This run uses the ASAP7 PDK with modified .lib files. The gates' delay, capacitance and power values were changed, so the results differ from those of the original ASAP7. The other PDK files (.lef, .gds, wire RC) are unchanged.

`src/rtl/snn_dbg_pkg.sv`:
```
// snn_dbg_pkg: shared constants, frame-state enum and snapshot bit layout for the debug frame reader
//
// Snapshot register layout (LSB first):
//   [MEM_LSB +: MEM_W]  membrane potential debug vector
//   [L1_LSB  +: L1_W ]  layer-1 spikes
//   [L2_LSB  +: L2_W ]  layer-2 spikes
//   [OUT_LSB +: OUT_W]  output spikes
//   [PAD_LSB +: ...  ]  zero padding up to a whole number of bytes
// The offsets are shared with the host-side frame decoder.
package snn_dbg_pkg;
  localparam int MEM_W = 90;
  localparam int L1_W = 8;
  localparam int L2_W = 8;
  localparam int OUT_W = 2;
  localparam int SPK_W = L1_W + L2_W + OUT_W;
  localparam int PAY_BYTES = (MEM_W + SPK_W + 7) / 8;
  localparam int SNAP_W = PAY_BYTES * 8;
  localparam int FRAME_BYTES = 3 + PAY_BYTES;
  localparam int MEM_LSB = 0;
  localparam int L1_LSB = MEM_LSB + MEM_W;
  localparam int L2_LSB = L1_LSB + L1_W;
  localparam int OUT_LSB = L2_LSB + L2_W;
  localparam int PAD_LSB = OUT_LSB + OUT_W;
  localparam logic [7:0] HEADER = 8'hA5;
  typedef enum logic [2:0] {
    IDLE,
    HDR,
    SEQ,
    DROP,
    PAY
  } frame_state_e;
  function automatic logic [7:0] sat_inc(input logic [7:0] v);
    return (v == 8'hFF) ? v : v + 8'd1;
  endfunction
endpackage

```
`src/rtl/snn_dbg_byte_mux.sv`:
```
// snn_dbg_byte_mux: selects payload byte k of the snapshot register
//
// Ports:
//   snap_i  snapshot register (PAY_BYTES bytes, byte 0 in the LSBs)
//   idx_i   payload byte index, 0..PAY_BYTES-1
//   byte_o  selected byte; indices past the payload read as zero
module snn_dbg_byte_mux
  import snn_dbg_pkg::*;
(
  input  logic [SNAP_W-1:0] snap_i,
  input  logic [3:0]        idx_i,
  output logic [7:0]        byte_o
);
  logic [127:0] ext;
  assign ext = {{(128 - SNAP_W){1'b0}}, snap_i};
  assign byte_o = ext[{idx_i, 3'b000} +: 8];
endmodule

```
`src/rtl/snn_debug_frame_reader.sv`:
```
// snn_debug_frame_reader: snapshots network debug/spike state and streams it as a 17-byte frame
//
// Ports:
//   clk, reset              clock, synchronous active-high reset
//   capture_en              enables snapshots and drop counting
//   net_data_ready          network output strobe, level-sampled every clk
//   membrane_potential_in   90-bit membrane debug vector
//   spikes_layer1_in/2_in   layer-1 / layer-2 spikes
//   spikes_out_in           final output spikes
//   out_data/out_valid      frame byte stream toward the pin mux
//   out_ready               downstream accept
//   busy                    frame in progress
//   drop_count              saturating count of samples missed while busy
//
// Frame: HEADER, SEQ, DROP, PAY0..PAY13 (snapshot LSB byte first).
module snn_debug_frame_reader
  import snn_dbg_pkg::*;
(
  input  logic             clk,
  input  logic             reset,
  input  logic             capture_en,
  input  logic             net_data_ready,
  input  logic [MEM_W-1:0] membrane_potential_in,
  input  logic [L1_W-1:0]  spikes_layer1_in,
  input  logic [L2_W-1:0]  spikes_layer2_in,
  input  logic [OUT_W-1:0] spikes_out_in,
  output logic [7:0]       out_data,
  output logic             out_valid,
  input  logic             out_ready,
  output logic             busy,
  output logic [7:0]       drop_count
);
  frame_state_e state_q, state_d;
  logic [SNAP_W-1:0] snap_q, snap_d, snap_new;
  logic [7:0] seq_q, seq_d;
  logic [7:0] drop_byte_q, drop_byte_d;
  logic [7:0] drop_cnt_q, drop_cnt_d;
  logic [3:0] idx_q, idx_d;
  logic [7:0] pay_byte;
  logic cap, start, xfer, last;

  snn_dbg_byte_mux u_mux (
    .snap_i (snap_q),
    .idx_i  (idx_q),
    .byte_o (pay_byte)
  );

  assign cap = capture_en & net_data_ready;
  assign start = (state_q == IDLE) & cap;
  assign xfer = out_valid & out_ready;
  assign last = (state_q == PAY) & xfer & (idx_q == 4'(PAY_BYTES - 1));

  assign out_valid = state_q != IDLE;
  assign busy = out_valid;
  assign drop_count = drop_cnt_q;
  assign out_data = (state_q == HDR)  ? HEADER :
                    (state_q == SEQ)  ? seq_q :
                    (state_q == DROP) ? drop_byte_q :
                    (state_q == PAY)  ? pay_byte : 8'h00;

  always_comb begin
    snap_new = '0;
    snap_new[MEM_LSB +: MEM_W] = membrane_potential_in;
    snap_new[L1_LSB +: L1_W] = spikes_layer1_in;
    snap_new[L2_LSB +: L2_W] = spikes_layer2_in;
    snap_new[OUT_LSB +: OUT_W] = spikes_out_in;
  end

  always_comb begin
    state_d = state_q;
    case (state_q)
      IDLE: state_d = cap ? HDR : IDLE;
      HDR:  state_d = xfer ? SEQ : HDR;
      SEQ:  state_d = xfer ? DROP : SEQ;
      DROP: state_d = xfer ? PAY : DROP;
      PAY:  state_d = last ? IDLE : PAY;
      default: state_d = IDLE;
    endcase
  end

  // A capture clears the live drop counter and takes priority over counting;
  // any other qualifying sample is a drop, including the final payload cycle.
  always_comb begin
    snap_d = start ? snap_new : snap_q;
    drop_byte_d = start ? drop_cnt_q : drop_byte_q;
    drop_cnt_d = start ? 8'h00 : cap ? sat_inc(drop_cnt_q) : drop_cnt_q;
    idx_d = start ? 4'd0 :
            last ? 4'd0 :
            ((state_q == PAY) & xfer) ? idx_q + 4'd1 : idx_q;
    seq_d = last ? seq_q + 8'd1 : seq_q;
  end

  always_ff @(posedge clk) begin
    if (reset) begin
      state_q <= IDLE;
      snap_q <= '0;
      seq_q <= '0;
      drop_byte_q <= '0;
      drop_cnt_q <= '0;
      idx_q <= '0;
    end else begin
      state_q <= state_d;
      snap_q <= snap_d;
      seq_q <= seq_d;
      drop_byte_q <= drop_byte_d;
      drop_cnt_q <= drop_cnt_d;
      idx_q <= idx_d;
    end
  end
endmodule
```
`config.mk`:
```
export PLATFORM = asap7
export DESIGN_NAME = snn_debug_frame_reader
export DESIGN_NICKNAME = d
export VERILOG_FILES = /design/src/rtl/snn_dbg_pkg.sv /design/src/rtl/snn_dbg_byte_mux.sv /design/src/rtl/snn_debug_frame_reader.sv
export SDC_FILE = /design/constraint.sdc
export NUM_CORES = 1
export LEC_CHECK = 0
export ABC_AREA = 1
export BUFFER_PORTS_ARGS = -buffer_cell BUFx2_ASAP7_75t_R
export CAP_MARGIN = 0
export CORE_MARGIN = 1
export CORE_UTILIZATION = 53
export CORNER = TC
export DETAILED_ROUTE_END_ITERATION = 7
export GPL_ROUTABILITY_DRIVEN = 0
export MAX_ROUTING_LAYER = M5
export PLACE_DENSITY_LB_ADDON = 0.15
export SYNTH_ARGS = -nofsm -noshare
export SYNTH_HDL_FRONTEND = slang
export SYNTH_SLANG_ARGS = --single-unit
export TC_NLDM_LIB_FILES = /design/modified/asap7sc7p5t_AO_RVT_TT_nldm_211120.lib /design/modified/asap7sc7p5t_INVBUF_RVT_TT_nldm_220122.lib /design/modified/asap7sc7p5t_OA_RVT_TT_nldm_211120.lib /design/modified/asap7sc7p5t_SIMPLE_RVT_TT_nldm_211120.lib /design/modified/asap7sc7p5t_SEQ_RVT_TT_nldm_220123.lib
```
`constraint.sdc`:
```
# times in ps, capacitances in fF
create_clock -name clk -period 390 [get_ports clk]
set_input_delay 78 -clock clk [delete_from_list [all_inputs] [get_ports clk]]
set_output_delay 78 -clock clk [all_outputs]
set_load 5 [all_outputs]
```
`asap7_excerpts/config.mk`:
```
# Some lines of asap7/config.mk
# The design's config.mk overrides what is set with ?=.
export DONT_USE_CELLS          = *x1p*_ASAP7* *xp*_ASAP7*
export DONT_USE_CELLS          += SDF* ICG*
export IO_PLACER_H             ?= M4
export IO_PLACER_V             ?= M5
export PLACE_DENSITY ?= 0.60
export MIN_ROUTING_LAYER       ?= M2
export MIN_CLK_ROUTING_LAYER   ?= M4
export MAX_ROUTING_LAYER       ?= M7
```
`asap7_excerpts/tech.lef`:
```
# Some lines of asap7/lef/asap7_tech_1x_201209.lef
LAYER M2
  TYPE ROUTING ;
  DIRECTION HORIZONTAL ;
  WIDTH 0.018 ;
  PITCH 0.045 0.036 ;
END M2
LAYER M3
  TYPE ROUTING ;
  DIRECTION VERTICAL ;
  PITCH 0.036 ;
  WIDTH 0.018 ;
END M3
LAYER M4
  TYPE ROUTING ;
  DIRECTION HORIZONTAL ;
  PITCH 0.048 ;
  WIDTH 0.024 ;
END M4
LAYER M5
  TYPE ROUTING ;
  DIRECTION VERTICAL ;
  PITCH 0.048 ;
  WIDTH 0.024 ;
END M5
LAYER M6
  TYPE ROUTING ;
  DIRECTION HORIZONTAL ;
  PITCH 0.064 ;
  WIDTH 0.032 ;
END M6
LAYER M7
  TYPE ROUTING ;
  DIRECTION VERTICAL ;
  PITCH 0.064 ;
  WIDTH 0.032 ;
  TYPE ROUTING ;
  DIRECTION VERTICAL ;
END M7
# Some lines of asap7/lef/asap7sc7p5t_28_R_1x_220121a.lef
SITE asap7sc7p5t
  CLASS CORE ;
  SIZE 0.054 BY 0.270 ;
END asap7sc7p5t
```
`asap7_excerpts/setRC.tcl`:
```
# Some lines of asap7/setRC.tcl
# Resistance in kohm and capacitance in fF, per um of wire. Final timing uses extracted values instead.
set_layer_rc -layer M2 -resistance 4.62311E-02 -capacitance 1.84542E-01
set_layer_rc -layer M3 -resistance 3.63251E-02 -capacitance 1.53955E-01
set_layer_rc -layer M4 -resistance 2.03083E-02 -capacitance 1.89434E-01
set_layer_rc -layer M5 -resistance 1.93005E-02 -capacitance 1.71593E-01
set_layer_rc -layer M6 -resistance 1.18619E-02 -capacitance 1.76146E-01
set_layer_rc -layer M7 -resistance 1.25311E-02 -capacitance 1.47030E-01
set_wire_rc -signal -resistance 3.23151E-02 -capacitance 1.73323E-01
set_wire_rc -clock -resistance 5.13971E-02 -capacitance 1.44549E-01
```
`asap7_excerpts/modified/cells.lib`:
```
/* modified .lib (not the original values) */
/* An excerpt, not the whole library; the values are the modified ones that the flow read. It holds,
   for a selection of cell families, the type with the most instances after synthesis of run 1. Some
   cells of the worst setup path after layout of run 1 are included. Some of that path's arcs have
   their delay table, with only the index points near the path's slews and loads. The other tables
   are samples, cut to their first index points. All files have the units and conditions of the
   first. Everything else is left out. */
/* /design/modified/asap7sc7p5t_AO_RVT_TT_nldm_211120.lib (modified) */
library (asap7sc7p5t_AO_RVT_TT_nldm_211120) {
  delay_model : table_lookup;
  capacitive_load_unit (1,ff);
  leakage_power_unit : "1pW";
  time_unit : "1ps";
  voltage_unit : "1V";
  input_threshold_pct_fall : 50;
  input_threshold_pct_rise : 50;
  nom_voltage : 0.7;
  output_threshold_pct_fall : 50;
  output_threshold_pct_rise : 50;
  slew_lower_threshold_pct_fall : 10;
  slew_lower_threshold_pct_rise : 10;
  slew_upper_threshold_pct_fall : 90;
  slew_upper_threshold_pct_rise : 90;
  lu_table_template (delay_template_7x7_x1) {
    variable_1 : input_net_transition;
    variable_2 : total_output_net_capacitance;
  }
  cell (AOI21x1_ASAP7_75t_R) {
    area : 0.11664;
    leakage_power () {
      value : 200.595;
    }
    pin (Y) {
      direction : output;
      function : "(!A1 * !B) + (!A2 * !B)";
      timing () {
        related_pin : "A1";
        timing_sense : negative_unate;
        timing_type : combinational;
        cell_rise (delay_template_7x7_x1) {
          index_1 ("5, 10");
          index_2 ("0.36, 0.72");
          values ( \
            "15.6256, 18.5478", \
            "18.0107, 20.9051" \
          );
        }
      }
    }
    pin (A1) {
      direction : input;
      capacitance : 1.11252;
      rise_capacitance : 1.09883;
      fall_capacitance : 1.11252;
    }
    pin (A2) {
      direction : input;
      capacitance : 0.963289;
      rise_capacitance : 0.963289;
      fall_capacitance : 0.962465;
    }
    pin (B) {
      direction : input;
      capacitance : 1.13437;
      rise_capacitance : 1.13437;
      fall_capacitance : 1.1324;
    }
  }
}
/* /design/modified/asap7sc7p5t_INVBUF_RVT_TT_nldm_220122.lib (modified) */
library (asap7sc7p5t_INVBUF_RVT_TT_nldm_211120) {
  lu_table_template (delay_template_7x7_x1) {
    variable_1 : input_net_transition;
    variable_2 : total_output_net_capacitance;
  }
  cell (BUFx12f_ASAP7_75t_R) {
    area : 0.26244;
    pin (Y) {
      direction : output;
      function : "A";
      timing () {
        related_pin : "A";
        timing_sense : positive_unate;
        timing_type : combinational;
        cell_fall (delay_template_7x7_x1) {
          index_1 ("10, 20, 40, 80");
          index_2 ("5.76, 11.52, 23.04, 46.08");
          values ( \
            "21.202, 23.9713, 28.601, 36.776", \
            "25.2983, 28.0574, 32.6551, 40.8349", \
            "32.2789, 35.1291, 39.8538, 48.115", \
            "41.837, 44.9199, 49.8571, 58.3479" \
          );
        }
      }
    }
    pin (A) {
      direction : input;
      capacitance : 2.38974;
      rise_capacitance : 2.38974;
      fall_capacitance : 2.38824;
    }
  }
  cell (BUFx2_ASAP7_75t_R) {
    area : 0.0729;
    leakage_power () {
      value : 215.553;
    }
    pin (Y) {
      direction : output;
      function : "A";
    }
    pin (A) {
      direction : input;
      capacitance : 0.544965;
      rise_capacitance : 0.544965;
      fall_capacitance : 0.544915;
    }
  }
  cell (BUFx6f_ASAP7_75t_R) {
    area : 0.1458;
    pin (Y) {
      direction : output;
      function : "A";
      timing () {
        related_pin : "A";
        timing_sense : positive_unate;
        timing_type : combinational;
        cell_fall (delay_template_7x7_x1) {
          index_1 ("40, 80, 160");
          index_2 ("5.76, 11.52");
          values ( \
            "34.6347, 39.1962", \
            "44.5926, 49.3444", \
            "58.0978, 63.2934" \
          );
        }
      }
    }
    pin (A) {
      direction : input;
      capacitance : 1.22693;
      rise_capacitance : 1.22572;
      fall_capacitance : 1.22693;
    }
  }
  cell (INVx1_ASAP7_75t_R) {
    area : 0.04374;
    leakage_power () {
      value : 64.9717;
    }
    pin (Y) {
      direction : output;
      function : "!A";
      timing () {
        related_pin : "A";
        timing_sense : negative_unate;
        timing_type : combinational;
        cell_rise (delay_template_7x7_x1) {
          index_1 ("5, 10");
          index_2 ("0.72, 1.44");
          values ( \
            "7.11436, 10.1365", \
            "8.96034, 11.9644" \
          );
        }
      }
    }
    pin (A) {
      direction : input;
      capacitance : 0.483544;
      rise_capacitance : 0.483544;
      fall_capacitance : 0.483325;
    }
  }
}
/* /design/modified/asap7sc7p5t_OA_RVT_TT_nldm_211120.lib (modified) */
library (asap7sc7p5t_OA_RVT_TT_nldm_211120) {
  lu_table_template (delay_template_7x7_x1) {
    variable_1 : input_net_transition;
    variable_2 : total_output_net_capacitance;
  }
  power_lut_template (power_template_7x7_x1) {
    variable_1 : input_transition_time;
    variable_2 : total_output_net_capacitance;
  }
  cell (OA211x2_ASAP7_75t_R) {
    area : 0.11664;
    leakage_power () {
      value : 171.122;
    }
    pin (Y) {
      direction : output;
      function : "(A1 * B * C) + (A2 * B * C)";
      timing () {
        related_pin : "A1";
        timing_sense : positive_unate;
        timing_type : combinational;
        cell_rise (delay_template_7x7_x1) {
          index_1 ("5, 10, 20");
          index_2 ("1.44, 2.88, 5.76");
          values ( \
            "48.712, 56.4643, 69.4075", \
            "51.321, 59.083, 72.0109", \
            "57.052, 64.786, 77.6757" \
          );
        }
      }
      internal_power () {
        related_pin : "C";
        when : "(!A1 * A2 * B)";
        rise_power (power_template_7x7_x1) {
          index_1 ("5, 10");
          index_2 ("1.44, 2.88, 5.76");
          values ( \
            "0.293746, 0.303395, 0.315723", \
            "0.290669, 0.300535, 0.31371" \
          );
        }
      }
    }
    pin (A1) {
      direction : input;
      capacitance : 0.463687;
      rise_capacitance : 0.458967;
      fall_capacitance : 0.463687;
    }
    pin (A2) {
      direction : input;
      capacitance : 0.491063;
      rise_capacitance : 0.490818;
      fall_capacitance : 0.491063;
    }
    pin (B) {
      direction : input;
      capacitance : 0.374121;
      rise_capacitance : 0.374121;
      fall_capacitance : 0.368172;
    }
    pin (C) {
      direction : input;
      capacitance : 0.384231;
      rise_capacitance : 0.384231;
      fall_capacitance : 0.376063;
    }
  }
}
/* /design/modified/asap7sc7p5t_SIMPLE_RVT_TT_nldm_211120.lib (modified) */
library (asap7sc7p5t_SIMPLE_RVT_TT_nldm_211120) {
  lu_table_template (delay_template_7x7_x1) {
    variable_1 : input_net_transition;
    variable_2 : total_output_net_capacitance;
  }
  power_lut_template (power_template_7x7_x1) {
    variable_1 : input_transition_time;
    variable_2 : total_output_net_capacitance;
  }
  cell (AND3x1_ASAP7_75t_R) {
    area : 0.08748;
    leakage_power () {
      value : 83.6308;
    }
    pin (Y) {
      direction : output;
      function : "(A * B * C)";
      timing () {
        related_pin : "A";
        timing_sense : positive_unate;
        timing_type : combinational;
        cell_rise (delay_template_7x7_x1) {
          index_1 ("5, 10");
          index_2 ("0.72, 1.44");
          values ( \
            "24.7506, 29.0247", \
            "26.2149, 30.5424" \
          );
        }
      }
    }
    pin (A) {
      direction : input;
      capacitance : 0.642833;
      rise_capacitance : 0.642121;
      fall_capacitance : 0.642833;
    }
    pin (B) {
      direction : input;
      capacitance : 0.602786;
      rise_capacitance : 0.602786;
      fall_capacitance : 0.5898;
    }
    pin (C) {
      direction : input;
      capacitance : 0.601996;
      rise_capacitance : 0.601996;
      fall_capacitance : 0.587812;
    }
  }
  cell (NAND2x1_ASAP7_75t_R) {
    area : 0.08748;
    leakage_power () {
      value : 127.73;
    }
    pin (Y) {
      direction : output;
      function : "(!A) + (!B)";
      timing () {
        related_pin : "B";
        timing_sense : negative_unate;
        timing_type : combinational;
        cell_rise (delay_template_7x7_x1) {
          index_1 ("10, 20, 40, 80");
          index_2 ("0.72, 1.44, 2.88");
          values ( \
            "11.6863, 15.1439, 21.8986", \
            "15.3047, 19.2969, 26.0492", \
            "20.4423, 25.8891, 34.3691", \
            "27.7756, 35.301, 46.7889" \
          );
        }
        cell_fall (delay_template_7x7_x1) {
          index_1 ("20, 40");
          index_2 ("1.44, 2.88, 5.76");
          values ( \
            "15.0751, 20.4076, 29.8834", \
            "19.4341, 26.6422, 37.6679" \
          );
        }
      }
      internal_power () {
        related_pin : "B";
        rise_power (power_template_7x7_x1) {
          index_1 ("5, 10, 20");
          index_2 ("0.72, 1.44");
          values ( \
            "0.20359, 0.211688", \
            "0.19558, 0.201926", \
            "0.187657, 0.192485" \
          );
        }
      }
    }
    pin (A) {
      direction : input;
      capacitance : 1.04959;
      rise_capacitance : 1.04959;
      fall_capacitance : 1.01121;
    }
    pin (B) {
      direction : input;
      capacitance : 1.04975;
      rise_capacitance : 1.04817;
      fall_capacitance : 1.04975;
    }
  }
  cell (NAND2x2_ASAP7_75t_R) {
    area : 0.1458;
    pin (Y) {
      direction : output;
      function : "(!A) + (!B)";
      timing () {
        related_pin : "B";
        timing_sense : negative_unate;
        timing_type : combinational;
        cell_rise (delay_template_7x7_x1) {
          index_1 ("10, 20, 40");
          index_2 ("1.44, 2.88");
          values ( \
            "11.8392, 15.3476", \
            "15.4684, 19.4572", \
            "20.6831, 26.0434" \
          );
        }
      }
    }
    pin (A) {
      direction : input;
      capacitance : 2.03737;
      rise_capacitance : 2.03737;
      fall_capacitance : 1.95839;
    }
    pin (B) {
      direction : input;
      capacitance : 2.16189;
      rise_capacitance : 2.16043;
      fall_capacitance : 2.16189;
    }
  }
  cell (NAND3x1_ASAP7_75t_R) {
    area : 0.16038;
    pin (Y) {
      direction : output;
      function : "(!A) + (!B) + (!C)";
      timing () {
        related_pin : "C";
        timing_sense : negative_unate;
        timing_type : combinational;
        cell_fall (delay_template_7x7_x1) {
          index_1 ("20, 40");
          index_2 ("1.44, 2.88, 5.76");
          values ( \
            "16.2831, 21.1233, 30.4029", \
            "19.2868, 24.6106, 34.4439" \
          );
        }
      }
    }
    pin (A) {
      direction : input;
      capacitance : 1.37119;
      rise_capacitance : 1.37004;
      fall_capacitance : 1.37119;
    }
    pin (B) {
      direction : input;
      capacitance : 1.33595;
      rise_capacitance : 1.33595;
      fall_capacitance : 1.2796;
    }
    pin (C) {
      direction : input;
      capacitance : 1.28048;
      rise_capacitance : 1.28048;
      fall_capacitance : 1.21881;
    }
  }
  cell (NOR2x1_ASAP7_75t_R) {
    area : 0.08748;
    leakage_power () {
      value : 70.574;
    }
    pin (Y) {
      direction : output;
      function : "(!A * !B)";
      timing () {
        related_pin : "A";
        timing_sense : negative_unate;
        timing_type : combinational;
        cell_rise (delay_template_7x7_x1) {
          index_1 ("5, 10");
          index_2 ("0.72, 1.44, 2.88");
          values ( \
            "14.434, 18.7974, 27.3933", \
            "16.7724, 21.1703, 29.8108" \
          );
        }
      }
    }
    pin (A) {
      direction : input;
      capacitance : 0.781061;
      rise_capacitance : 0.75172;
      fall_capacitance : 0.781061;
    }
    pin (B) {
      direction : input;
      capacitance : 0.7934;
      rise_capacitance : 0.7934;
      fall_capacitance : 0.791474;
    }
  }
  cell (OR3x1_ASAP7_75t_R) {
    area : 0.08748;
    leakage_power () {
      value : 80.0171;
    }
    pin (Y) {
      direction : output;
      function : "(A) + (B) + (C)";
      timing () {
        related_pin : "A";
        timing_sense : positive_unate;
        timing_type : combinational;
        cell_rise (delay_template_7x7_x1) {
          index_1 ("5, 10");
          index_2 ("0.72, 1.44, 2.88");
          values ( \
            "25.6781, 31.5844, 42.8088", \
            "28.9122, 34.8074, 46.0494" \
          );
        }
      }
    }
    pin (A) {
      direction : input;
      capacitance : 0.627;
      rise_capacitance : 0.627;
      fall_capacitance : 0.624777;
    }
    pin (B) {
      direction : input;
      capacitance : 0.586246;
      rise_capacitance : 0.574248;
      fall_capacitance : 0.586246;
    }
    pin (C) {
      direction : input;
      capacitance : 0.586549;
      rise_capacitance : 0.573431;
      fall_capacitance : 0.586549;
    }
  }
  cell (XOR2x2_ASAP7_75t_R) {
    area : 0.16038;
    leakage_power () {
      value : 205.794;
    }
    pin (Y) {
      direction : output;
      function : "(A * !B) + (!A * B)";
      timing () {
        related_pin : "A";
        timing_sense : positive_unate;
        timing_type : combinational;
        when : "!B";
        cell_rise (delay_template_7x7_x1) {
          index_1 ("5, 10, 20");
          index_2 ("1.44, 2.88");
          values ( \
            "30.0125, 35.1025", \
            "31.5842, 36.6707", \
            "34.4984, 39.5612" \
          );
        }
      }
    }
    pin (A) {
      direction : input;
      capacitance : 0.727461;
      rise_capacitance : 0.662926;
      fall_capacitance : 0.727461;
    }
    pin (B) {
      direction : input;
      capacitance : 0.767904;
      rise_capacitance : 0.767904;
      fall_capacitance : 0.761826;
    }
  }
}
/* /design/modified/asap7sc7p5t_SEQ_RVT_TT_nldm_220123.lib (modified) */
library (asap7sc7p5t_SEQ_RVT_TT_nldm_220123) {
  lu_table_template (delay_template_7x7) {
    variable_1 : input_net_transition;
    variable_2 : total_output_net_capacitance;
  }
  power_lut_template (passive_power_template_7x1) {
    variable_1 : input_transition_time;
  }
  cell (DFFHQNx1_ASAP7_75t_R) {
    area : 0.2916;
    leakage_power () {
      value : 303.253;
    }
    pin (QN) {
      direction : output;
      function : "IQN";
    }
    pin (CLK) {
      direction : input;
      capacitance : 0.469989;
      rise_capacitance : 0.469722;
      fall_capacitance : 0.469989;
      internal_power () {
        when : "(!D * !QN)";
        fall_power (passive_power_template_7x1) {
          index_1 ("5, 10, 20");
          values ( \
            "0.654174, 0.650262, 0.643537" \
          );
        }
      }
    }
    pin (D) {
      direction : input;
      capacitance : 0.553234;
      rise_capacitance : 0.553234;
      fall_capacitance : 0.550149;
    }
    ff (IQN,IQNN) {
      clocked_on : "CLK";
      next_state : "!D";
    }
  }
  cell (DFFHQNx3_ASAP7_75t_R) {
    area : 0.32076;
    pin (QN) {
      direction : output;
      function : "IQN";
      timing () {
        related_pin : "CLK";
        timing_sense : non_unate;
        timing_type : rising_edge;
        cell_fall (delay_template_7x7) {
          index_1 ("10, 20, 40");
          index_2 ("1.44, 2.88, 5.76");
          values ( \
            "100.414, 107.754, 119.497", \
            "105.369, 112.714, 124.455", \
            "113.85, 121.195, 132.935" \
          );
        }
      }
    }
    pin (CLK) {
      direction : input;
      capacitance : 0.470509;
      rise_capacitance : 0.470509;
      fall_capacitance : 0.470242;
    }
    pin (D) {
      direction : input;
      capacitance : 0.553093;
      rise_capacitance : 0.553093;
      fall_capacitance : 0.550414;
    }
    ff (IQN,IQNN) {
      clocked_on : "CLK";
      next_state : "!D";
    }
  }
}
```
Results with the modified .lib:
# Word-level counts from Yosys, hierarchy flattened
# Index checks and enable logic that the tools add are counted.
[word_totals]
word_cells = 37
register_bits = 139
out_inout_bits = 18
[classes]
n_eq_ne = 6
n_bitwise = 6
addsub = 3
reduce_logical = 5
shifts = 1
muxes = 10
[ops]
columns = ["cell", "n"]
rows = [
  ["128-bit by 8-bit variable part select with 8-bit output", 1],
  ["8-bit two-way mux", 4],
  ["8-bit by 1-bit adder with 8-bit output, second input constant", 2],
  ["3-bit one-hot mux with 5 select lines", 1],
  ["8-bit == test, second input constant", 1],
  ["3-bit by 2-bit == test with 1-bit output, second input constant", 2],
  ["3-bit two-way mux", 2],
  ["1-bit bitwise AND", 5],
  ["4-bit by 1-bit adder with 4-bit output, second input constant", 1],
  ["4-bit == test, second input constant", 1],
  ["3-bit by 1-bit == test with 1-bit output, second input constant", 1],
  ["3-bit == test, second input constant", 1],
  ["3-bit logical NOT", 1],
  ["3-bit nonzero test", 1],
  ["3-bit OR reduction", 1],
  ["1-bit two-way mux", 2],
  ["2-bit two-way mux", 1],
  ["2-bit AND reduction", 1],
  ["2-bit OR reduction", 1],
  ["1-bit inverter", 1],
]

# Depth between registers and ports, before layout
# Gate-level depths: netlist of run 1.
[logic_depth]
ltp_word = 6
mapped_depth = 13
mapped_depth_nobuf = 11

# By module
# From an unflattened synthesis of run 1, not the netlist that was laid out.
[unflattened]
cells_unflattened = 1071
area_unflattened_um2 = 125.519
[modules_own_cells]
columns = ["mod", "area_each_um2", "cells_per_inst", "instances"]
rows = [
  ["snn_debug_frame_reader", 93.297, 717, 1],
  ["snn_dbg_byte_mux", 32.222, 354, 1],
]

# Worst setup path after synthesis of run 1
# No wires, ideal clock.
[synth_timing]
path_type = "reg2out"
start = "register idx_q[0]"
end = "output out_data[3]"
n_path_buf = 3
arrival_time_ps = 340.4
path_stages_with_launch = 12
slack_ps = -28.4
cell_sequence = "DFFHQNx1 -> BUFx6f -> INVx2 -> BUFx4f -> BUFx3 -> NAND2x1 -> NAND3x1 -> NAND3x1 -> NAND3x1 -> NAND2x1 -> NAND2x1 -> NAND2x1"
[synth_via]
elab_chain_cells = 5
[synth_lines]
columns = ["item", "line", "text"]
rows = [
  ["start, declared", "snn_debug_frame_reader.sv:38", "logic [3:0] idx_q, idx_d;"],
  ["start signal, assigned", "snn_debug_frame_reader.sv:107", "idx_q <= idx_d;"],
  ["128-bit by 8-bit variable part select with 8-bit output", "snn_dbg_byte_mux.sv:16", "assign byte_o = ext[{idx_i, 3'b000} +: 8];"],
  ["8-bit two-way mux", "snn_debug_frame_reader.sv:59", "(state_q == PAY) ? pay_byte : 8'h00;"],
  ["8-bit two-way mux", "snn_debug_frame_reader.sv:58", "(state_q == DROP) ? drop_byte_q :"],
  ["8-bit two-way mux", "snn_debug_frame_reader.sv:57", "(state_q == SEQ) ? seq_q :"],
  ["8-bit two-way mux", "snn_debug_frame_reader.sv:56", "assign out_data = (state_q == HDR) ? HEADER :"],
  ["end, declared", "snn_debug_frame_reader.sv:27", "output logic [7:0] out_data,"],
]
# No other way between the ends.

# Worst setup path in the final report of run 1
[layout_timing]
start = "register idx_q[0]"
end = "output out_data[0]"
# Same word-level chain as after synthesis.

# The excerpt's cells in the synthesized netlist of run 1
[synth_cell_usage]
columns = ["lib_cell", "n", "area_um2"]
rows = [
  ["NAND2x1", 329, 28.781],
  ["BUFx2", 154, 11.227],
  ["DFFHQNx1", 139, 40.532],
  ["OA211x2", 117, 13.647],
  ["INVx1", 80, 3.499],
  ["NAND3x1", 60, 9.623],
  ["NOR2x1", 30, 2.624],
  ["AND3x1", 13, 1.137],
  ["AOI21x1", 10, 1.166],
  ["XOR2x2", 9, 1.443],
  ["BUFx12f", 6, 1.575],
  ["OR3x1", 6, 0.525],
  ["BUFx6f", 5, 0.729],
  ["NAND2x2", 2, 0.292],
  ["types not in the excerpt (17)", 58, 5.949],
  ["all cells", 1018, 122.749],
]

# Cell delays on the worst setup path of the routed design of run 1
# With extracted wires. A load is pins plus wire; the timer also models wire resistance, so a delay can differ from the table's value at that load.
[layout_launch]
path_type = "reg2out"
launch_clk_at_ps = 103.6
[layout_arcs]
columns = ["lib_cell", "arc", "edges", "input_wire_delay_ps", "in_slew_ps", "load_cap_fF", "arc_delay_ps"]
rows = [
  ["DFFHQNx3", "CLK -> QN", "rise -> fall", 0.0, 18.6, 3.66, 115.1],
  ["BUFx6f", "A -> Y", "fall -> fall", 0.2, 50.6, 10.88, 40.9],
  ["BUFx12f", "A -> Y", "fall -> fall", 0.9, 22.7, 12.81, 28.4],
  ["BUFx12f", "A -> Y", "fall -> fall", 2.8, 18.6, 8.29, 25.7],
  ["NAND2x1", "A -> Y", "fall -> rise", 0.6, 12.5, 1.77, 19.9],
  ["NAND3x1", "C -> Y", "rise -> fall", 0.3, 33.0, 1.75, 19.3],
  ["NAND3x1", "C -> Y", "fall -> rise", 0.2, 28.5, 1.63, 30.6],
  ["NAND3x1", "B -> Y", "rise -> fall", 0.2, 41.2, 1.60, 20.6],
  ["NAND2x1", "B -> Y", "fall -> rise", 0.3, 23.6, 1.11, 18.5],
  ["NAND2x1", "B -> Y", "rise -> fall", 0.1, 20.8, 2.56, 19.2],
  ["NAND2x2", "B -> Y", "fall -> rise", 0.5, 28.8, 1.83, 18.9],
  ["BUFx6f", "A -> Y", "rise -> rise", 0.3, 27.0, 5.16, 27.2],
]
[layout_capture]
arrival_time_ps = 494.5
required_ps = 312.0
slack_ps = -182.5

Results with the modified .lib:
==> impl_metrics.ini, run 1 <==
[logic_synthesis]
synth_cell_type_count = 31
ys_seq_area_share_pct = 33.0
netlist_instances = 1018
yosysWarnings = 1
synthTopCellsByArea = DFFHQNx1 33%, NAND2x1 23%, OA211x2 11%
ys_ff_latch = 139
ys.flop_type = DFFHQNx1
synth_top_area_share_pct = 33.0
synth_xor_area_share_pct = 1.31
syn_area_um2 = 123
yosysMostFrequentCell = NAND2x1
synth-compound-area-share_pct = 14.3
postSynthAreaPerCell_um2 = 0.121
synth_common_cells = 329 x NAND2x1, 154 x BUFx2, 139 x DFFHQNx1
synth_largest_area_cell = DFFHQNx1
synthSimpleGateAreaFrac_pct = 35.9
synth_fa_ha_area_share_pct = 0
synth_comb_area_leader = simple AND/OR/NAND/NOR gates
synth_nets = 1131
ys_async_sr_fraction_pct = 0

[finish]
fin_cells = 1177
diodes = 0
syn2layout_area_growth_pct = 13.4
final_layout_size_suffix_gt1_share_pct = 38.1
design_area_um2 = 139
nNetsFinal = 1166

[worst_setup_path]
cp-end-kind = primary output
r2r_setup_slack_ps = -9
critPathLaunchType = register
cp_cell_sequence = BUFx6f > BUFx12f > BUFx12f > NAND2x1 > NAND3x1 > NAND3x1 > NAND3x1 > NAND2x1 > NAND2x1 > NAND2x2 > BUFx6f
cp_max_fo = 7
cp_slowest_cell = DFFHQNx3
slowest_delay_ps = 115
timing.rr.start = idx_q[0]$_SDFFE_PP0P_
crit_buf_inv = 4
rr_worst_depth = 10
criticalPathCategory = reg -> out
r2r_end = seq_q[6]$_SDFFE_PP0P_
crit_required_ps = 312
worstPathArrival_ps = 494
crit_family = simple AND/OR/NAND/NOR gates

[timing]
fin_skew_ps = 9.20
timing.final.crit_share_pct = 147
setup-tns-final_ps = -1565
maxSlewViolCount = 0
slew_headroom_pct = 70.8
holdWs_ps = 6.75
worst_pin_slew_ps = 93.6
worst_slack_ps = -182
fmax_mhz = 1750
finalCriticalPeriod_ps = 572
hold_viol_final = 0
setup_viol = 47
grt_setup_unrepaired = true

[detailed_routing]
wl_m4_um = 112
first_pass_iters = 3
viasPerCell = 6.67
dr_wl_m3_mm = 1.13
postRouteWirelength_mm = 2.35
dr.first_iter.drc_count = 118
vias = 7854
routedWlPerCell_um = 2.00
ant_nets = 0
route.detailed.drc = 0
wl_m2_mm = 1.04

[power]
power.density_nw_per_um2 = 8940
p_leak_nw = 186
peakVddDrop_mv = 4.52

[global_routing]
grt_pass1_wl_mm = 3.71
globalRouteOverflowTotal = 0
grt_max_degree = 86
grt_pass1_vias = 7535
gr-usage-all-layers_pct = 12.5

[clocking]
clk_latency_ps = 104
clk_path_buf_depth = 2
root_buffer = BUFx4
cts_tree = built
path_clk_slew_ps = 19
numCtsBuffers = 17
cts_sinks = 139
htreeDepth = 4

[min_path]
worstHoldStart = reset
holdPathStages = 2
hp-class = in -> reg
min_to = seq_q[4]$_SDFFE_PP0P_

[die]
die-area_um2 = 296
ios = 131
start_util_pct = 53.5
row_count = 56
core_region_area_um2 = 229
dieWidth_um = 17.2
dieHeight_um = 17.2

[placed_design]
placedInstanceArea_um2 = 128
hpwl_mm = 1.66
port-buffer-count = 130
dp.cells = 1135

[job]
cap_viol_max_count = 0

[status]
violations = setup timing
status = finished, violations left
## final cells by class
cell class / count / area [um2]
clock buffers: 18 / 3.69
clock inverters: 13 / 2.51
fillers: 1259 / 90.2
inverters: 88 / 4.10
multi-input cells: 611 / 65.0
flip-flops and latches: 139 / 40.6
well taps: 112 / 3.27
repair buffers: 196 / 20.1
## sequential cells by signal, indices dropped and copies added (netlist names)
signal and count:
state_q 3, snap_q 108, drop_byte_q 8, drop_count 8
seq_q 8, idx_q 4
## worst register-to-register path: cells and delay by family (launching register included)
| kind | cells | stage delay (ps) |
|---|---|---|
| AOI/OAI and AO/OA | 1 | 30 |
| buffers and inverters | 5 | 135 |
| DFF | 1 | 115 |
| and+or+nand+nor | 4 | 108 |
## placed cells by master (no fill, tap or decap), drive strengths merged
| master | count |
|---|---|
| OR2 | 1 |
| NAND2 | 331 |
| OA21 | 2 |
| AOI21 | 10 |
| AOI22 | 4 |
| XOR2 | 9 |
| AND4 | 2 |
| OAI21 | 9 |
| CKINVDC | 6 |
| OR3 | 6 |
| NAND3 | 61 |
| INV | 95 |
| AND2 | 5 |
| XNOR2 | 1 |
| DFFHQN | 139 |
| AOI211 | 1 |
| OA211 | 117 |
| BUF | 214 |
| AO21 | 9 |
| AND3 | 13 |
| NOR2 | 30 |
## report_power, final
| part | internal (mW) | switching, mW |
|---|---|---|
| Clock | 0.300 | 0.188 |
| Combinational | 0.125 | 0.0843 |
| Sequential | 0.523 | 0.0243 |
| Total | 0.948 | 0.296 |
## repair_timing
action	CTS	global route
endpoints found under the setup margin	16	37
hold buffers	0	0
setup buffers	3	1
pin swaps	41	21
cloned	6	1
gates resized for setup	72	16
## stage by stage
| stage | total power [mW] | worst slack, ps | utilization [%] |
|---|---|---|---|
| after CTS | 1.24 | -180 | 60.1 |
| after global routing | 1.27 | -200 | 60.7 |
| after detailed placement | 0.760 | -78.7 | 55.7 |
| final | 1.24 | -182 | 60.7 |
| after global placement | 0.760 | -76.6 | 55.7 |
| after floorplan | 0.754 | -1.16 | - |
## cells by family after synthesis
kind of cell	count (synthesis)
DFF	139
and+or+nand+nor	449
xor gates and xnor gates	10
AOI/OAI and AO/OA	152
buffers and inverters	268
## routing by layer
| metal | GRT usage [%] | part of all wire, % | up-vias |
|---|---|---|---|
| M1 | - | - | 3223 |
| M2 | 23.6 | 44 | 4259 |
| M3 | 18.5 | 48 | 285 |
| M4 | 2.43 | 4.8 | 87 |
| M5 | 2.45 | 3.0 | 0 |
| M6 | - | 0 | 0 |
| M7 | - | 0 | - |
## worst max-delay path by stage
stage                     startpoint     endpoint  slack (ps)  cells after the start
6_report       idx_q[0]$_SDFFE_PP0P_  out_data[0]        -182                     11
5_1_grt        idx_q[0]$_SDFFE_PP0P_  out_data[1]        -200                     12
4_1_cts        idx_q[0]$_SDFFE_PP0P_  out_data[3]        -180                     11
3_5_place_dp   idx_q[0]$_SDFFE_PP0P_  out_data[7]         -79                     11
3_3_place_gp   idx_q[0]$_SDFFE_PP0P_  out_data[7]         -77                     11
2_1_floorplan  idx_q[0]$_SDFFE_PP0P_  out_data[7]          -1                     10
(Power assumes the default switching activity.)
==> run 2: changes to the inputs <==
PLACE_DENSITY = 0.83   (was not set)
PLACE_DENSITY_LB_ADDON = not set   (was 0.15)
Results with the modified .lib:
==> run 2 against run 1 <==
Effect of this change: combinational power down 3%; worst setup slack lost 0.86 ps; final area down 1.3%; power is 4.4% higher; cell count decreased by 1.1%; wire length is 2.0% lower; die area unchanged; the flow still finishes with violations (setup timing); count of clock-buffer cells in the layout up 3; utilization is 0.78 points lower; worst hold slack got worse by 0.72 ps; non-clock buffer count down 15; fmax down 0.15%.
==> impl_metrics.ini, run 2 (synthesis gave the netlist of run 1 again) <==
[status]
status = finished, violations left
violations = setup timing

[detailed_routing]
route.detailed.drc = 0
dr.first_iter.drc_count = 185
first_pass_iters = 4
ant_nets = 0
routedWlPerCell_um = 1.98
wl_m4_um = 172
vias = 7850
viasPerCell = 6.74
postRouteWirelength_mm = 2.30
dr_wl_m3_mm = 1.12
wl_m2_um = 923

[clocking]
root_buffer = BUFx4
numCtsBuffers = 17
htreeDepth = 4
clk_path_buf_depth = 2
cts_sinks = 139
cts-hold-fix-buffers = 0
path_clk_slew_ps = 20
cts_tree = built
clk_latency_ps = 105

[job]
cap_viol_max_count = 0

[finish]
largest_register_ffs = 108
fillers = 1162
diodes = 0
layout_common_cells = 312 x NAND2x1, 137 x DFFHQNx1, 120 x BUFx2, 117 x OA211x2, 77 x INVx1
top_register = snap_q
seq_area_um2 = 40.6
final_common_cell = NAND2x1
syn2layout_area_growth_pct = 12.0
nNetsFinal = 1152
multiInputGateArea_um2 = 64.8
final_util_pct = 59.9
final_layout_size_suffix_gt1_share_pct = 37.2

[timing]
finalCriticalPeriod_ps = 573
slew_headroom_pct = 74.0
fin_skew_ps = 8.34
hold_viol_final = 0
worst_slack_ps = -183
fmax_mhz = 1740
setup_viol = 15
timing.final.crit_share_pct = 147
maxSlewViolCount = 0
setup-tns-final_ps = -1455
worst_pin_slew_ps = 83.3
grt_setup_unrepaired = true
holdWs_ps = 6.03

[die]
row_count = 56
die-area_um2 = 296
dieWidth_um = 17.2
dieHeight_um = 17.2
core_region_area_um2 = 229
start_util_pct = 53.5
ios = 131

[global_routing]
gr-usage-all-layers_pct = 12.3
globalRouteOverflowTotal = 0
grt_pass1_vias = 7497
grt_pass1_wl_mm = 3.65
grt_max_degree = 106

[worst_setup_path]
cp_max_fo = 33
crit_required_ps = 312
critPathLaunchType = register
criticalPathCategory = reg -> out
cp-end-kind = primary output
worstPathArrival_ps = 495

[power]
power.density_nw_per_um2 = 9450
p_leak_nw = 178
peakVddDrop_mv = 3.73

[min_path]
hp-class = in -> reg

[placed_design]
hpwl_mm = 1.68
port-buffer-count = 130
==> run 2: cell count changes in the layout (fill, tap and decap cells not counted), moves of 4 or more <==
cell / change
BUFx3: -4
NOR2x2: +7
NAND2x1: +10
NOR2x1: -7
BUFx6f: -9
NAND2x2: -10
BUFx12f: -6
==> run 2: worst max-delay path: stages, from the launching register on <==
cell and delay (ps):
DFFHQNx3 104, BUFx6f 38, BUFx12f 35, NAND2x1 32, NAND2x1 17, NAND2x1 18
NAND3x1 19, NAND3x1 28, NAND2x1 17, NAND2x1 23, NAND2x2 13, BUFx3 30
==> run 2: worst paths after layout <==
kind	startpoint	end	slack, ps	cells past startpoint
hold / removal	reset	seq_q[4]$_SDFFE_PP0P_	6	2
setup / recovery	idx_q[0]$_SDFFE_PP0P_	out_data[1]	-183	11
hold reg to reg	drop_count[5]$_SDFFE_PP0P_	drop_count[5]$_SDFFE_PP0P_	94	3
setup reg to reg	idx_q[0]$_SDFFE_PP0P_	seq_q[6]$_SDFFE_PP0P_	-9	11
==> run 2: what timing repair did <==
action / in CTS / in global routing
setup buffers: 2 / 2
pin swaps: 6 / 13
endpoints found under the setup margin: 20 / 51
gates cloned: 4 / 1
gates resized for setup: 43 / 19
==> run 2: area by class of cell <==
class,count,share of cell area (%)
multi-input cells,611,47.2
flip-flops and latches,139,29.5
repair buffers,181,13.0
clock buffers,21,3.38
inverters,88,2.98
well taps,112,2.38
clock inverters,11,1.52
repair inverters,1,0.0637
==> run 2: metal layers <==
metal	up-vias	part of all wire [%]	GRT usage (%)
M1	3196	-	-
M2	4172	40	22.0
M3	387	49	18.3
M4	95	7.5	2.82
M5	0	3.6	3.10
M6	0	0	-
M7	-	0	-
==> run 2: metrics by stage <==
stage                     power, mW  cell area [um2]  setup slack [ps]  std cells
final                          1.30              137              -183       1164
after global routing           1.32              137              -203       1164
after CTS                      1.30              136              -179       1161
after detailed placement      0.759              127             -71.3       1123
after global placement        0.758              127             -70.4       1123
after floorplan               0.754              124             -1.16       1018
==> run 2: where the power goes <==
part,switching (mW),total [mW],internal (mW)
registers,0.0253,0.549,0.524
clock network,0.186,0.549,0.362
logic,0.0828,0.202,0.119
total,0.295,1.30,1.00
==> run 3: changes to the inputs <==
==> constraint.sdc (replaced) <==
# times in ps, capacitances in fF
create_clock -name clk -period 390 [get_ports clk]
set_input_delay 58.5 -clock clk [delete_from_list [all_inputs] [get_ports clk]]
set_output_delay 58.5 -clock clk [all_outputs]
set_load 5 [all_outputs]
Results with the modified .lib:
==> run 3 against run 2 <==
Effect of this change: the flow still finishes with violations (setup timing); final area down 1.6%; combinational power is 3% lower; wire length decreased by 1.5%; critical path depth rose by 3; count of clock-buffer cells in the layout decreased by 1; largest power group unchanged.
==> impl_metrics.ini, run 3 (synthesis gave the netlist of run 1 again) <==
[finish]
final_common_cell = NAND2x1
nNetsFinal = 1151
design_area_um2 = 135
top_register = snap_q
largest_register_ffs = 108
syn2layout_area_growth_pct = 10.1
final_layout_size_suffix_gt1_share_pct = 36.5
layout_common_cells = 310 x NAND2x1, 137 x DFFHQNx1, 123 x BUFx2, 117 x OA211x2, 80 x INVx1
diodes = 0

[detailed_routing]
vias = 7831
dr_wl_m3_mm = 1.14
wl_m2_um = 906
postRouteWirelength_mm = 2.27
dr.first_iter.drc_count = 168
wl_m4_um = 166
ant_nets = 0
routedWlPerCell_um = 1.95
route.detailed.drc = 0
first_pass_iters = 4
viasPerCell = 6.73

[worst_setup_path]
timing.rr.start = state_q[2]$_SDFF_PP0_
cp_slowest_cell = DFFHQNx3
criticalPathCategory = reg -> out
cp-endpoint = out_data[4]
crit_buf_inv = 4
r2r_end = snap_q[51]$_SDFFE_PP0P_
crit_required_ps = 332
crit_cells = 14
crit_path_frequent_cell = NAND2x1
rr_worst_depth = 5
cp_max_fo = 6
slowest_delay_ps = 110
crit_start = idx_q[0]$_SDFFE_PP0P_
cp-end-kind = primary output
worstPathArrival_ps = 493
crit_family = simple AND/OR/NAND/NOR gates
cp_cell_sequence = BUFx6f > BUFx6f > BUFx12f > NAND2x1 > NAND2x1 > NAND2x1 > NAND2x1 > NAND2x1 > NAND2x1 > NAND2x1 > NAND2x1 > NAND2x1 > NAND2x2 > BUFx6f
r2r_setup_slack_ps = -7
critPathLaunchType = register

[power]
peakVddDrop_mv = 5.01
power.density_nw_per_um2 = 9260
p_leak_nw = 175

[timing]
grt_setup_unrepaired = true
worst_pin_slew_ps = 127
fin_skew_ps = 6.62
fmax_mhz = 1810
hold_viol_final = 0
worst_slack_ps = -162
setup_viol = 15
setup-tns-final_ps = -1311
finalCriticalPeriod_ps = 552
slew_headroom_pct = 60.2
maxSlewViolCount = 0
timing.final.crit_share_pct = 141

[die]
row_count = 56
dieHeight_um = 17.2
dieWidth_um = 17.2
ios = 131
core_region_area_um2 = 229
start_util_pct = 53.5
die-area_um2 = 296

[global_routing]
gr-usage-all-layers_pct = 12.2
gr-max-usage-layer = M2
m4_usage_pct = 2.60
grt_max_degree = 75
m2_usage_pct = 22.0
use_m3_pct = 18.9
grt_pass1_vias = 7381
globalRouteOverflowTotal = 0
grt_pass1_wl_mm = 3.63

[clocking]
clk_path_buf_depth = 2
path_clk_slew_ps = 19
cts_sinks = 139
root_buffer = BUFx4
numCtsBuffers = 17
htreeDepth = 4
cts_tree = built
clk_latency_ps = 101

[job]
cap_viol_max_count = 0

[status]
violations = setup timing
status = finished, violations left

[min_path]
hp-class = in -> reg

[placed_design]
placedInstanceArea_um2 = 126
hpwl_mm = 1.64
pre_cts_slack_ps = -54.3
port-buffer-count = 130
==> run 3: cell types whose count changed in the layout (fill, tap and decap cells not counted), moves of 3 or more <==
| cell | previous run | this run |
|---|---|---|
| INVx1 | 77 | 80 |
| BUFx2 | 120 | 123 |
| BUFx3 | 26 | 22 |
| NOR2x2 | 7 | 3 |
| CKINVDCx5p33 | 3 | 0 |
| BUFx6f | 20 | 26 |
| NOR2x1 | 23 | 27 |
==> run 3: power breakdown <==
| group | internal (mW) | total [mW] | switching, mW |
|---|---|---|---|
| sequential | 0.524 | 0.548 | 0.0244 |
| combinational | 0.114 | 0.195 | 0.0814 |
| clock | 0.334 | 0.508 | 0.175 |
==> run 3: repair_timing <==
item                                    in CTS  in global routing
pin swaps                                   13                 34
setup buffers                                4                  6
hold buffers                                 1                  0
resized for setup                           50                 13
gates cloned                                 4                  1
hold endpoints to repair                     2                  0
endpoints found under the setup margin      15                 32
==> run 3: layout make-up <==
class	instances	area, um2
well taps	112	3.27
inverters	88	4.10
clock inverters	12	1.12
fillers	1117	94.2
clock buffers	20	4.33
multi-input cells	611	64.6
repair buffers	181	17.2
flip-flops and latches	139	40.6
==> run 3: how the worst min path moves through the flow <==
stage / startpoint / to / cells after the start
3_3_place_gp: drop_count[6]$_SDFFE_PP0P_ / drop_count[6]$_SDFFE_PP0P_ / 3
6_report: reset / seq_q[0]$_SDFFE_PP0P_ / 3
5_1_grt: reset / seq_q[0]$_SDFFE_PP0P_ / 3
2_1_floorplan: reset / seq_q[4]$_SDFFE_PP0P_ / 1
4_1_cts: reset / seq_q[0]$_SDFFE_PP0P_ / 3
3_5_place_dp: drop_count[6]$_SDFFE_PP0P_ / drop_count[6]$_SDFFE_PP0P_ / 3
==> run 3: worst reg2reg max path: stages, from the launching register on <==
cell	delay, ps
DFFHQNx1	85
BUFx3	33
AND3x1	42
NAND2x2	33
BUFx24	52
OA211x2	138
==> run 3: stage by stage <==
stage	hold WS (ps)	std cells	power (mW)	util, %
6_report	6.03	1163	1.25	58.9
5_1_grt	3.72	1163	1.28	58.9
4_1_cts	4.75	1158	1.25	58.5
3_5_place_dp	90.4	1117	0.754	54.9
3_3_place_gp	90.6	1117	0.753	54.9
2_1_floorplan	53.6	1018	0.754	-
==> run 3: routing by layer <==
metal,share of wire (%),vias to the layer above
M2,40,4159
M5,2.5,0
M6,0,0
M4,7.3,77
M1,-,3194
M3,50,401
M7,0,-
